[src/rtl/mt_ds_pkg.sv]
// ---------------------------------------------------------------------------
// mt_ds_pkg
// Shared definitions for the MT drive-status (MTDS) generator:
//   - bit positions of every field in the 16-bit mtDS read value
//   - the motion sequencer state type
// ---------------------------------------------------------------------------
package mt_ds_pkg;

    localparam int DS_ATA  = 15;
    localparam int DS_ERR  = 14;
    localparam int DS_PIP  = 13;
    localparam int DS_MOL  = 12;
    localparam int DS_WRL  = 11;
    localparam int DS_EOT  = 10;
    localparam int DS_ZERO = 9;
    localparam int DS_DPR  = 8;
    localparam int DS_DRY  = 7;
    localparam int DS_SSC  = 6;
    localparam int DS_PES  = 5;
    localparam int DS_SDWN = 4;
    localparam int DS_IDB  = 3;
    localparam int DS_TM   = 2;
    localparam int DS_BOT  = 1;
    localparam int DS_SLA  = 0;

    typedef enum logic [1:0] {
        IDLE = 2'd0,
        BUSY = 2'd1,
        SLOW = 2'd2
    } motion_state_t;

endpackage

[src/rtl/mt_slv_chg.sv]
// ---------------------------------------------------------------------------
// mt_slv_chg
// Per-slave attention tracker. Keeps a registered copy of the slave's
// medium-on-line line and latches a pending flag on any change of it.
// Ports:
//   clk   clock
//   rst   asynchronous active-high reset
//   clr   synchronous clear of the pending flag (wins over a coincident change)
//   in    sMOL bit of this slave
//   pend  pending slave-status-change flag
// ---------------------------------------------------------------------------
module mt_slv_chg
    import mt_ds_pkg::*;
(
    input  logic clk,
    input  logic rst,
    input  logic clr,
    input  logic in,
    output logic pend
);

    logic r_copy;
    logic r_primed;   // copy holds a real sample; suppresses a false change after reset
    logic r_pend;

    // NOTE: state flops are written with non-blocking assignments so every
    // flop samples pre-edge values, independent of statement order.
    always_ff @(posedge clk or posedge rst) begin
        if (rst) begin
            r_copy   <= 1'b0;
            r_primed <= 1'b0;
            r_pend   <= 1'b0;
        end else begin
            r_copy   <= in;
            r_primed <= 1'b1;
            if (clr) begin
                r_pend <= 1'b0;
            end else if (r_primed && (in != r_copy)) begin
                r_pend <= 1'b1;
            end
        end
    end

    assign pend = r_pend;

endmodule

[src/rtl/mt_slave_status.sv]
// ---------------------------------------------------------------------------
// mt_slave_status
// TM03-style drive status (MTDS) generator for an MT formatter serving
// NUM_SLAVES transports: motion sequencer (DRY/PIP/SDWN), per-slave
// attention (SSC/SLA), tape-mark / ID-burst latches, ATA and the
// register-modification-refused pulse.
// Ports:
//   clk, rst            clock, asynchronous active-high reset
//   mtINIT              synchronous clear of all state
//   mtCLRATA, mtDRVCLR  attention clear / drive clear pulses
//   mtGO, mtGOPOS       command accept pulse, positioning qualifier
//   mtDONE              motion-complete pulse
//   mtTMDET, mtIDBDET   tape-mark / PE ID-burst detected pulses
//   mtSEL               selected slave
//   sMOL..sDPR          per-slave transport status lines
//   mtER                error register (ERR = any bit set)
//   mtDS                16-bit drive status read value
//   mtRMR               one-clock pulse: mtGO refused while not ready
// ---------------------------------------------------------------------------
module mt_slave_status
    import mt_ds_pkg::*;
#(
    parameter int NUM_SLAVES  = 8,
    parameter int SDWN_CYCLES = 100
) (
    input  logic                          clk,
    input  logic                          rst,
    input  logic                          mtINIT,
    input  logic                          mtCLRATA,
    input  logic                          mtDRVCLR,
    input  logic                          mtGO,
    input  logic                          mtGOPOS,
    input  logic                          mtDONE,
    input  logic                          mtTMDET,
    input  logic                          mtIDBDET,
    input  logic [$clog2(NUM_SLAVES)-1:0] mtSEL,
    input  logic [NUM_SLAVES-1:0]         sMOL,
    input  logic [NUM_SLAVES-1:0]         sWRL,
    input  logic [NUM_SLAVES-1:0]         sBOT,
    input  logic [NUM_SLAVES-1:0]         sEOT,
    input  logic [NUM_SLAVES-1:0]         sPES,
    input  logic [NUM_SLAVES-1:0]         sDPR,
    input  logic [15:0]                   mtER,
    output logic [15:0]                   mtDS,
    output logic                          mtRMR
);

    localparam int                SEL_W     = $clog2(NUM_SLAVES);
    localparam int                CNT_W     = $clog2(SDWN_CYCLES + 1);
    localparam logic [CNT_W-1:0]  SDWN_LOAD = CNT_W'(SDWN_CYCLES - 1);

    // ---------------- motion sequencer ----------------
    motion_state_t     r_state, w_state_nxt;
    logic [CNT_W-1:0]  r_cnt, w_cnt_nxt;
    logic              r_pip, w_pip_nxt;
    logic              w_go_ok;      // mtGO accepted this clock
    logic              w_pos_done;   // positioning command completed

    // NOTE: every combinational output gets a default first, so no path
    // through the case leaves it unassigned and no latch is inferred.
    always_comb begin
        w_state_nxt = r_state;
        w_cnt_nxt   = r_cnt;
        w_pip_nxt   = r_pip;
        w_go_ok     = 1'b0;
        w_pos_done  = 1'b0;
        case (r_state)
            IDLE: if (mtGO) begin
                w_state_nxt = BUSY;
                w_pip_nxt   = mtGOPOS;
                w_go_ok     = 1'b1;
            end
            BUSY: if (mtDONE) begin
                w_state_nxt = SLOW;
                w_cnt_nxt   = SDWN_LOAD;
                w_pip_nxt   = 1'b0;
                w_pos_done  = r_pip;
            end
            SLOW: begin
                // Loaded with SDWN_CYCLES-1, so leaving on zero gives
                // exactly SDWN_CYCLES clocks in SLOW.
                if (r_cnt == '0) begin
                    w_state_nxt = IDLE;
                end else begin
                    w_cnt_nxt = r_cnt - CNT_W'(1);
                end
            end
            default: w_state_nxt = IDLE;
        endcase
        if (mtINIT) begin
            w_state_nxt = IDLE;
            w_cnt_nxt   = '0;
            w_pip_nxt   = 1'b0;
            w_go_ok     = 1'b0;
            w_pos_done  = 1'b0;
        end
    end

    always_ff @(posedge clk or posedge rst) begin
        if (rst) begin
            r_state <= IDLE;
            r_cnt   <= '0;
            r_pip   <= 1'b0;
        end else begin
            r_state <= w_state_nxt;
            r_cnt   <= w_cnt_nxt;
            r_pip   <= w_pip_nxt;
        end
    end

    // ---------------- per-slave attention ----------------
    logic [NUM_SLAVES-1:0] w_pend;
    logic                  w_pend_clr;

    assign w_pend_clr = mtCLRATA | mtDRVCLR | mtINIT;

    for (genvar g = 0; g < NUM_SLAVES; g++) begin : g_slv
        mt_slv_chg u_chg (
            .clk  (clk),
            .rst  (rst),
            .clr  (w_pend_clr),
            .in   (sMOL[g]),
            .pend (w_pend[g])
        );
    end

    // ---------------- latches, ATA, RMR ----------------
    logic w_err, w_ssc, w_flag_clr, w_ata_clr, w_ata_set;
    logic r_tm, r_idb, r_ata, r_last_err, r_last_ssc, r_rmr;

    assign w_err      = |mtER;
    assign w_ssc      = |w_pend;
    assign w_flag_clr = w_go_ok | mtDRVCLR | mtINIT;
    assign w_ata_clr  = mtCLRATA | mtDRVCLR | mtINIT;
    // Edge-triggered so a held ERR or SSC raises attention only once.
    assign w_ata_set  = (w_err & ~r_last_err) | (w_ssc & ~r_last_ssc) | w_pos_done;

    always_ff @(posedge clk or posedge rst) begin
        if (rst) begin
            r_tm       <= 1'b0;
            r_idb      <= 1'b0;
            r_ata      <= 1'b0;
            r_last_err <= 1'b0;
            r_last_ssc <= 1'b0;
            r_rmr      <= 1'b0;
        end else if (mtINIT) begin
            r_tm       <= 1'b0;
            r_idb      <= 1'b0;
            r_ata      <= 1'b0;
            r_last_err <= 1'b0;
            r_last_ssc <= 1'b0;
            r_rmr      <= 1'b0;
        end else begin
            r_last_err <= w_err;
            r_last_ssc <= w_ssc;
            r_rmr      <= mtGO && (r_state != IDLE);

            if (w_flag_clr)    r_tm <= 1'b0;
            else if (mtTMDET)  r_tm <= 1'b1;

            if (w_flag_clr)    r_idb <= 1'b0;
            else if (mtIDBDET) r_idb <= 1'b1;

            if (w_ata_clr)      r_ata <= 1'b0;
            else if (w_ata_set) r_ata <= 1'b1;
        end
    end

    assign mtRMR = r_rmr;

    // ---------------- status word ----------------
    logic w_mol, w_wrl, w_eot, w_bot, w_pes, w_dpr, w_sla;

    // Out-of-range mtSEL matches no slave, so all indexed bits read 0.
    always_comb begin
        w_mol = 1'b0;
        w_wrl = 1'b0;
        w_eot = 1'b0;
        w_bot = 1'b0;
        w_pes = 1'b0;
        w_dpr = 1'b0;
        w_sla = 1'b0;
        for (int i = 0; i < NUM_SLAVES; i++) begin
            if (mtSEL == SEL_W'(i)) begin
                w_mol = sMOL[i];
                w_wrl = sWRL[i];
                w_eot = sEOT[i];
                w_bot = sBOT[i];
                w_pes = sPES[i];
                w_dpr = sDPR[i];
                w_sla = w_pend[i];
            end
        end
    end

    always_comb begin
        mtDS          = '0;
        mtDS[DS_ATA]  = r_ata;
        mtDS[DS_ERR]  = w_err;
        mtDS[DS_PIP]  = r_pip;
        mtDS[DS_MOL]  = w_mol;
        mtDS[DS_WRL]  = w_wrl;
        mtDS[DS_EOT]  = w_eot;
        mtDS[DS_DPR]  = w_dpr;
        mtDS[DS_DRY]  = (r_state == IDLE);
        mtDS[DS_SSC]  = w_ssc;
        mtDS[DS_PES]  = w_pes;
        mtDS[DS_SDWN] = (r_state == SLOW);
        mtDS[DS_IDB]  = r_idb;
        mtDS[DS_TM]   = r_tm;
        mtDS[DS_BOT]  = w_bot;
        mtDS[DS_SLA]  = w_sla;
    end

endmodule

[config.mk]
export PLATFORM = asap7
export DESIGN_NAME = mt_slave_status
export DESIGN_NICKNAME = d
export VERILOG_FILES = /design/src/rtl/mt_ds_pkg.sv /design/src/rtl/mt_slv_chg.sv /design/src/rtl/mt_slave_status.sv
export SDC_FILE = /design/constraint.sdc
export NUM_CORES = 1
export LEC_CHECK = 0
export ABC_CLOCK_PERIOD_IN_PS = 290
export BUFFER_PORTS_ARGS = -buffer_cell BUFx4_ASAP7_75t_R
export CORE_MARGIN = 1
export CORE_UTILIZATION = 40
export CORNER = TC
export DETAILED_ROUTE_END_ITERATION = 10
export HOLD_SLACK_MARGIN = 5.0
export PLACE_DENSITY = 0.74
export SYNTH_ARGS = -nofsm -noshare
export SYNTH_HDL_FRONTEND = slang
export SYNTH_SLANG_ARGS = --single-unit
[constraint.sdc]
# times in ps, capacitances in fF
create_clock -name clk -period 290 [get_ports clk]
set_clock_uncertainty 5 [all_clocks]
set_input_delay 29 -clock clk [delete_from_list [all_inputs] [get_ports clk]]
set_output_delay 29 -clock clk [all_outputs]
set_load 0.5 [all_outputs]
==> results of run 1 <==
==> cell usage in the layout (no fill, tap or decap), types with 3 or more instances in the layout <==
| cell type | count |
|---|---|
| AO221x1 | 5 |
| TIEHIx1 | 34 |
| OA21x2 | 22 |
| AO22x1 | 7 |
| NAND2x1 | 9 |
| BUFx4 | 92 |
| BUFx2 | 28 |
| AO21x1 | 14 |
| AND2x2 | 16 |
| AND3x1 | 15 |
| INVx1 | 25 |
| XOR2x2 | 8 |
| OR5x1 | 4 |
| OR4x1 | 7 |
| AND4x1 | 3 |
| OA211x2 | 10 |
| AND5x1 | 3 |
| BUFx3 | 5 |
| OR3x1 | 9 |
| DFFASRHQNx1 | 33 |
| NOR2x1 | 11 |
==> routing by layer <==
layer  vias up  share of wire  track usage
M4          48           0.11       0.0263
M1        1101              -            -
M6           0              0            0
M2        1497           0.39        0.188
M5           0          0.041       0.0256
M3         206           0.45        0.139
M7           -              0            0
==> critical path: stages (launching register included) <==
cell         delay (ps)
DFFASRHQNx1          69
AND2x2               28
AO21x1               21
OA211x2              33
NAND3x1              17
BUFx4                26
==> Yosys cell counts, drive strengths merged, types with 3 or more instances <==
cell,number
OR4,8
BUF,25
AND2,16
AO22,7
DFFASRHQN,33
OR3,9
INV,28
OR5,4
NAND2,9
AO221,5
OA211,10
NOR2,11
AO21,14
OA21,22
AND4,4
XOR2,8
AND3,15
AND5,3
==> flip-flops by register name (all words and copies together) (netlist names), 2 cells and up <==
| signal | flops |
|---|---|
| r_cnt | 7 |
| g_slv.u_chg.r_copy | 8 |
| g_slv.u_chg.pend | 8 |
| r_state | 2 |
==> stage by stage <==
step                total power (W)   util  setup WS (ps)
global route               0.000317  0.580          0.830
detailed placement         0.000225  0.552           29.8
CTS                        0.000307  0.580           9.70
floorplan                  0.000184      -           61.1
global placement           0.000224  0.552           31.4
finish                     0.000305  0.580           10.9
==> worst paths after layout <==
path                                                 start                         endpoint  slack, ps
setup reg to reg                      r_cnt[0]$_DFFE_PP0P_             r_cnt[5]$_DFFE_PP0P_         40
hold / removal                                         rst  g_slv[4].u_chg.r_copy$_DFF_PP0_          9
hold reg to reg                       r_last_err$_DFF_PP0_                r_ata$_DFFE_PP0P_         57
min in group clk                                   sMOL[1]  g_slv[1].u_chg.r_copy$_DFF_PP0_         13
max in group asynchronous                              rst             r_last_err$_DFF_PP0_        239
setup / recovery           g_slv[7].u_chg.pend$_DFFE_PP0P_                          mtDS[0]         11
==> where the power goes <==
| group | total, W | leakage, nW | switching, W | internal [W] |
|---|---|---|---|---|
| clock | 0.0000777 | 0.725 | 0.0000439 | 0.0000338 |
| combinational | 0.000119 | 29.0 | 0.0000465 | 0.0000721 |
| sequential | 0.000108 | 5.26 | 0.00000746 | 0.000101 |
| total | 0.000305 | 35.0 | 0.0000979 | 0.000207 |
==> final cells by class <==
class	count	area, um2	share of cell area
Multi-Input combinational cell	160	17.3	0.370
Clock inverter	1	0.0729	0.00156
Sequential cell	33	12.5	0.268
Tie cell	35	1.53	0.0328
Inverter	28	1.28	0.0275
Tap cell	66	1.92	0.0413
Timing Repair Buffer	119	11.4	0.245
Clock buffer	7	0.612	0.0131
==> cell families after synthesis <==
group | count (synthesis) | synth area share
AO/OA/AOI/OAI | 70 | 0.250
XOR/XNOR | 8 | 0.0388
buffers and inverters | 53 | 0.0966
flip-flops | 33 | 0.378
other | 2 | 0.00265
AND/OR/NAND/NOR | 82 | 0.234
==> flow_summary.yaml, run 1 <==
detailed_routing:
  viasPerCell: 6.35
  drt_first_pass_iters: 4
  routedWlPerCell_um: 1.69
  wl_m2_um: 299
  drcViolationCount: 0
  drt_wl_total_um: 759
  m4RoutedLength_um: 87
  vias: 2852
  wl_m3_um: 340
  drt_iter0_drc: 70
  ant_nets: 0
sta:
  period_share: 0.962
  finalSetupTns_ps: 0
  post-route-min-period_ps: 279
  fmax_ghz: 3.58
  finalSetupViolCount: 0
  worst_slew_pin_slew_ps: 107
  hold_ws_ps: 8.85
  slew_violations: 0
  rsz0062_at_grt: "false"
  slew_headroom: 0.666
  hold_viol: 0
placed_design:
  dp_hpwl_um: 606
  dp_cells: 419
  dpl-instance-area_um2: 44.3
  gp_congestion: 0.530
  port_buffers: 92
grt:
  grt_pass1_wl_um: 1240
  grt_pass1_vias: 2637
  overflow: 0
  grt_usage: 0.0769
  grt_max_degree: 34
cells_and_area:
  area_delta_synth_final_pct: 41.1
  fin_area_um2: 46.6
  drive_gt1_frac: 0.504
  fin_cells: 449
  n_antenna_cell: 0
  nets: 459
  fillCellCount: 440
outcome:
  status: "completed"
power:
  power_density_mw_per_mm2: 6530
  vdd_drop_max_v: 0.00207
  p_leak_nw: 35.0
floorplan:
  dieArea_um2: 123
  die_h_um: 11.1
  fp.dieW_um: 11.1
  rows: 33
  start_util: 0.411
  core_area_um2: 80.4
  ios: 94
clock_tree:
  cts.repair.resized: 0
  ctsHoldBuffers: 22
  cts_tree: "built"
  cts_made_buffers: 5
  h-tree-depth: 2
  clkSinkCount: 33
  clkTransAtPathRegs_ps: 30
  clockBufferDepth: 2
  cts-root-buf: "BUFx2"
  cts_setup_buffers: 0
  clock_latency_ps: 51
synthesis:
  yosysTopAreaCellShare: 0.378
  netlist_top_cells_area: "DFFASRHQNx1, OA21x2, AND2x2"
  ys_seq_elements: 33
  synth_top_area_cell: "DFFASRHQNx1"
  synthFlopType: "DFFASRHQNx1"
  syn_inst: 248
  syn_area_um2: 33.1
  yosys_warnings: 1
  synth.avg_cell_area_um2: 0.133
  synth_async_sr_flop_share: 1.00
  synthDistinctLibCells: 35
  yosysSeqAreaShare: 0.378
setup_path:
  end_kind: "output pin"
  reg2reg_depth: 4
  critPathMaxFanout: 3
  cp_data_required_time_ps: 256
  worstSetupPathType: "register to output pin"
  critPathLaunchType: "register"
  cp.arrival_ps: 245
min_path:
  hold_class: "input port to async pin"
flow_run:
  max_cap_violations: 0
No activity file was read; power rests on OpenSTA's default activity.
==> run 2, diff against run 1 <==
--- a/config.mk
+++ b/config.mk
@@ -5,6 +5,7 @@
 export SDC_FILE = /design/constraint.sdc
 export NUM_CORES = 1
 export LEC_CHECK = 0
+export ABC_AREA = 1
 export ABC_CLOCK_PERIOD_IN_PS = 290
 export BUFFER_PORTS_ARGS = -buffer_cell BUFx4_ASAP7_75t_R
 export CORE_MARGIN = 1
==> constraint.sdc (replaced) <==
# times in ps, capacitances in fF
create_clock -name clk -period 290 [get_ports clk]
set_clock_uncertainty 5 [all_clocks]
set_input_delay 29 -clock clk [delete_from_list [all_inputs] [get_ports clk]]
set_output_delay 29 -clock clk [all_outputs]
set_load 10 [all_outputs]
==> run 2 against run 1 <==
First-iteration DRC count fell by 40%; die area increased by 0.14%; via count down 3.0%; combinational power increased by 130%; synthesized cell count up 3.2%; clock power down 4.8%; worst hold slack got worse by 1.4 ps; cell count grew 1.8%; sequential power is 34% higher; power grew 60%.
==> flow_summary.yaml, run 2 <==
detailed_routing:
  viasPerCell: 6.05
  routedWlPerCell_um: 1.66
  drt_iter0_drc: 42
  drt_wl_total_um: 758
  drcViolationCount: 0
  vias: 2766
  ant_nets: 0
  drt_first_pass_iters: 4
floorplan:
  start_util: 0.410
  fp.dieW_um: 11.1
  core_area_um2: 80.8
  die_h_um: 11.1
  ios: 94
  dieArea_um2: 123
  rows: 33
min_path:
  hold_class: "input port to register"
cells_and_area:
  layout_commonest_cell: "BUFx4"
  fin_cells: 457
  n_antenna_cell: 0
  area_delta_synth_final_pct: 40.7
  drive_gt1_frac: 0.384
  layout_common_cells: "BUFx4, TIEHIx1, INVx1, DFFASRHQNx1, NAND2x1"
  nets: 467
  finish.utilization: 0.576
  fin_area_um2: 46.6
setup_path:
  slowest_stage: "DFFASRHQNx1"
  crit_family: "flip-flops"
  worstPathBufferInverterCount: 2
  cp_data_required_time_ps: 256
  worstSetupPathType: "register to output pin"
  critical_path.cell_chain: "INVx1, NOR2x2, BUFx4"
  critPathLaunchType: "register"
  critPathMaxFanout: 6
  cpPeakStageDelay_ps: 82
  end_kind: "output pin"
  cp.arrival_ps: 241
sta:
  post-route-min-period_ps: 275
  worst_slew_pin_slew_ps: 118
  slew_violations: 0
  hold_viol: 0
  finalSetupTns_ps: 0
  finalSetupViolCount: 0
  setup_slack_ps: 14.6
  fmax_ghz: 3.63
  slew_headroom: 0.633
  rsz0062_at_grt: "false"
  period_share: 0.950
power:
  p_leak_nw: 34.5
  vdd_drop_max_v: 0.00288
  power_density_mw_per_mm2: 10500
clock_tree:
  clkTransAtPathRegs_ps: 36
  cts-root-buf: "BUFx2"
  clockBufferDepth: 2
  h-tree-depth: 2
  cts_made_buffers: 5
  clock_latency_ps: 53
  clkSinkCount: 33
  cts_setup_buffers: 0
  cts_tree: "built"
synthesis:
  yosys-top-cells-count: "DFFASRHQNx1, INVx1, NAND2x1"
  synthFlopType: "DFFASRHQNx1"
  syn_inst: 256
  yosys_warnings: 1
  synth.avg_cell_area_um2: 0.129
  synth_top_area_cell: "DFFASRHQNx1"
  synthDistinctLibCells: 31
  synth_async_sr_flop_share: 1.00
  ys_seq_elements: 33
  syn_area_um2: 33.1
  yosysTopAreaCellShare: 0.378
  yosysSeqAreaShare: 0.378
  netlist_top_cells_area: "DFFASRHQNx1, NAND2x1, AOI21x1"
placed_design:
  dp_worst_setup_slack_ps: 14.4
  port_buffers: 92
  gp_congestion: 0.543
  dpl-instance-area_um2: 44.5
  dp_cells: 429
  dp_hpwl_um: 620
grt:
  grt_pass1_vias: 2817
  grt_pass1_wl_um: 1240
  grt_max_degree: 34
  grt_usage: 0.0771
  overflow: 0
outcome:
  status: "completed"
flow_run:
  max_cap_violations: 0
run 2: cell types whose count changed in the layout (fill, tap and decap cells not counted), moves of 5 or more:
| cell | change |
|---|---|
| NAND2x1 | +20 |
| OA21x2 | -16 |
| AOI21x1 | +13 |
| OA211x2 | -9 |
| OR4x1 | +9 |
| INVx1 | +8 |
| OAI21x1 | +8 |
| AND2x2 | -6 |
| XOR2x2 | -6 |
| AND3x1 | -5 |
| AO221x1 | -5 |
| OR3x1 | -5 |
run 2: cell families after synthesis:
kind of cell	share of synthesized area
other	0.00264
AOI/OAI and AO/OA	0.245
and+or+nand+nor	0.261
DFF	0.378
xor gates and xnor gates	0.00969
buffers and inverters	0.104
run 2: cell type report:
class,count,area (um2)
Multi-Input combinational cell,161,17.1
Tap cell,66,1.92
Fill cell,462,34.2
Clock inverter,3,0.262
Timing Repair Buffer,115,11.1
Inverter,39,1.81
Tie cell,35,1.53
Sequential cell,33,12.5
Clock buffer,5,0.365
run 2: timing repair:
item                                   in CTS  in global routing
endpoints found under the hold margin      12                  1
gates resized for setup                     0                  0
hold buffers                               19                  1
setup endpoints to repair                   0                  0
run 2: per-stage QoR:
step	total power, W	hold WS [ps]
floorplan	0.000352	13.6
CTS	0.000491	6.83
global placement	0.000411	39.1
finish	0.000488	7.45
detailed placement	0.000414	39.2
global route	0.000509	5.03
run 2: final timing paths:
kind                                                      start                              end  slack, ps  cells past startpoint
worst max-delay path                     r_state[0]$_DFFE_PP0P_                          mtDS[4]         15                      3
worst min-delay path                                     mtDONE           r_state[0]$_DFFE_PP0P_          7                      3
worst max register to register             r_cnt[0]$_DFFE_PP0P_             r_cnt[4]$_DFFE_PP0P_         15                      7
worst min register to register  g_slv[1].u_chg.pend$_DFFE_PP0P_  g_slv[1].u_chg.pend$_DFFE_PP0P_         56                      1
max in group asynchronous                                   rst  g_slv[5].u_chg.pend$_DFFE_PP0P_        221                      4
min in group asynchronous                                   rst  g_slv[2].u_chg.r_copy$_DFF_PP0_         20                      4
run 2: tightest hold or removal path, cell delays in order:
cell and delay (ps):
BUFx4 20, OR4x1 26, OAI21x1 11
run 2: per-layer routing:
| metal | vias up | track usage | routed length (um) |
|---|---|---|---|
| M1 | 1097 | - | - |
| M2 | 1423 | 0.163 | 279 |
| M3 | 177 | 0.154 | 357 |
| M4 | 67 | 0.0168 | 55 |
| M5 | 2 | 0.0440 | 65 |
| M6 | 0 | 0 | 0 |
| M7 | - | 0 | 0 |
run 2: power by group:
group	switching (W)	total [W]	internal (W)
clock	0.0000511	0.0000740	0.0000229
sequential	0.0000227	0.000145	0.000122
combinational	0.000160	0.000269	0.000109
==> run 3, diff against run 2 <==
--- a/config.mk
+++ b/config.mk
@@ -6,11 +6,12 @@
 export NUM_CORES = 1
 export LEC_CHECK = 0
 export ABC_AREA = 1
-export ABC_CLOCK_PERIOD_IN_PS = 290
+export ABC_CLOCK_PERIOD_IN_PS = 330
 export BUFFER_PORTS_ARGS = -buffer_cell BUFx4_ASAP7_75t_R
 export CORE_MARGIN = 1
 export CORE_UTILIZATION = 40
 export CORNER = TC
+export CTS_BUF_LIST = BUFx16f_ASAP7_75t_R
 export DETAILED_ROUTE_END_ITERATION = 10
 export HOLD_SLACK_MARGIN = 5.0
 export PLACE_DENSITY = 0.74
==> constraint.sdc (replaced) <==
# times in ps, capacitances in fF
create_clock -name clk -period 330 [get_ports clk]
set_clock_uncertainty 5 [all_clocks]
set_input_delay 33 -clock clk [delete_from_list [all_inputs] [get_ports clk]]
set_output_delay 33 -clock clk [all_outputs]
set_load 10 [all_outputs]
==> run 3 against run 2 <==
Cell count fell by 3.1%; via count decreased by 1.8%; worst hold slack better by 10 ps; combinational power down 14%.
==> flow_summary.yaml, run 3 (synthesis gave the netlist of run 2 again) <==
grt:
  m4_usage: 0.0181
  grt_usage: 0.0754
  overflow: 0
  grt_most_used_layer: "M2"
  grt_max_degree: 18
  grt_pass1_wl_um: 1200
  grtUsagem2: 0.160
  grt_pass1_vias: 2734
  use_m3: 0.142
detailed_routing:
  viasPerCell: 6.13
  ant_nets: 0
  vias: 2715
  routedWlPerCell_um: 1.67
  drt_wl_total_um: 739
  drcViolationCount: 0
  drt_first_pass_iters: 3
  drt_iter0_drc: 42
clock_tree:
  cts_setup_buffers: 0
  clock_latency_ps: 39
  h-tree-depth: 2
  clkTransAtPathRegs_ps: 10
  cts_tree: "built"
  clkSinkCount: 33
  cts-root-buf: "BUFx16f"
  clockBufferDepth: 2
  cts_made_buffers: 5
floorplan:
  ios: 94
  start_util: 0.410
  dieArea_um2: 123
  fp.dieW_um: 11.1
  die_h_um: 11.1
  core_area_um2: 80.8
  rows: 33
setup_path:
  path_common_cell: "BUFx4"
  cpPeakStageDelay_ps: 55
  cp_data_required_time_ps: 292
  cp.arrival_ps: 255
  critPathCapture: "mtDS[12]"
  critical_path.cell_chain: "BUFx4, INVx1, AND3x1, AO22x1, AOI221x1, NAND2x1, BUFx4"
  r2r_end: "r_cnt[6]$_DFFE_PP0P_"
  slowest_stage: "AND3x1"
  rr_startpoint: "r_cnt[0]$_DFFE_PP0P_"
  reg2reg_depth: 7
  worstSetupPathType: "input port to output pin"
  reg2reg_slack_ps: 60
  critPathLaunchType: "input port"
  critPathMaxFanout: 11
  crit_start: "mtSEL[2]"
  end_kind: "output pin"
power:
  sw_frac_of_total: 0.406
  pwr-share-comb: 0.444
  p_leak_nw: 35.5
  p_sw_w: 0.000211
  internal_power_w: 0.000308
  power_density_mw_per_mm2: 11100
  total_power_w: 0.000519
  clkPwrFrac: 0.304
  power_frac_seq: 0.252
  vdd_drop_max_v: 0.00441
sta:
  period_share: 0.887
  finalSetupTns_ps: 0
  slew_violations: 0
  finalSetupViolCount: 0
  fmax_ghz: 3.42
  post-route-min-period_ps: 293
  worst_slew_pin_slew_ps: 145
  rsz0062_at_grt: "false"
  hold_ws_ps: 17.4
  hold_viol: 0
  slew_headroom: 0.548
min_path:
  hold_class: "input port to register"
placed_design:
  gp_congestion: 0.536
  dpl-instance-area_um2: 44.3
  port_buffers: 92
  dp_hpwl_um: 618
  dp_cells: 427
outcome:
  status: "completed"
cells_and_area:
  fin_area_um2: 46.7
  n_antenna_cell: 0
  area_delta_synth_final_pct: 41.0
  layout_commonest_cell: "BUFx4"
  nets: 453
  fin_cells: 443
  drive_gt1_frac: 0.361
  fillCellCount: 462
  layout_common_cells: "BUFx4, TIEHIx1, INVx1, DFFASRHQNx1, NAND2x1"
flow_run:
  max_cap_violations: 0
[run 3: changes by cell type in the layout (fill, tap and decap cells not counted)]
cell and delta:
INVx4 -1, BUFx3 -2, INVx3 -1, BUFx16f +5, BUFx2 -17, INVx5 -1, INVx2 +3
[run 3: metrics by stage]
| step | setup WS (ps) | util |
|---|---|---|
| 3_3_place_gp | 41.6 | 0.548 |
| 4_1_cts | 38.8 | 0.578 |
| 5_1_grt | 28.6 | 0.578 |
| 3_5_place_dp | 38.1 | 0.548 |
| 2_1_floorplan | 68.3 | - |
| 6_report | 37.4 | 0.578 |
[run 3: worst min-delay path by stage]
stage	startpoint	endpoint	slack (ps)	depth (start not counted)
after floorplan	sMOL[0]	g_slv[0].u_chg.r_copy$_DFF_PP0_	18	0
after global placement	sMOL[7]	g_slv[7].u_chg.r_copy$_DFF_PP0_	43	1
after detailed placement	sMOL[0]	g_slv[0].u_chg.r_copy$_DFF_PP0_	43	1
after CTS	sMOL[7]	g_slv[7].u_chg.r_copy$_DFF_PP0_	17	2
after global routing	sMOL[7]	g_slv[7].u_chg.r_copy$_DFF_PP0_	16	2
final	sMOL[7]	g_slv[7].u_chg.r_copy$_DFF_PP0_	17	2
[run 3: area by class of cell]
class                      instances  area (um2)  share of cell area
clock buffer                       5        1.60              0.0344
clock inverter                     3       0.175             0.00375
inverter                          39        1.81              0.0387
multi-input combinational        161        17.1               0.366
sequential                        33        12.5               0.268
tap                               66        1.92              0.0412
tie                               35        1.53              0.0328
timing repair buffer             101        10.1               0.215
[run 3: power groups by stage]
stage	combinational, W	sequential [W]	clock [W]
final	0.000230	0.000131	0.000158
after global routing	0.000241	0.000133	0.000163
after CTS	0.000231	0.000131	0.000159
after detailed placement	0.000229	0.000132	0
after global placement	0.000227	0.000132	0
after floorplan	0.000180	0.000130	0
[run 3: critical path: cells and delay by family]
family | cells | cell delay [ps]
and+or+nand+nor | 2 | 71
AOI/OAI and AO/OA | 2 | 46
buffers and inverters | 3 | 102
[run 3: per-layer routing]
| layer | wire length (um) | vias to the layer above |
|---|---|---|
| M1 | - | 1069 |
| M2 | 270 | 1412 |
| M3 | 335 | 163 |
| M4 | 58 | 69 |
| M5 | 74 | 2 |
| M6 | 0 | 0 |
| M7 | 0 | - |
[run 3: what timing repair did]
action	4_1_cts	5_1_grt
gates resized for setup	0	0
endpoints found under the hold margin	8	0
hold buffers	8	0
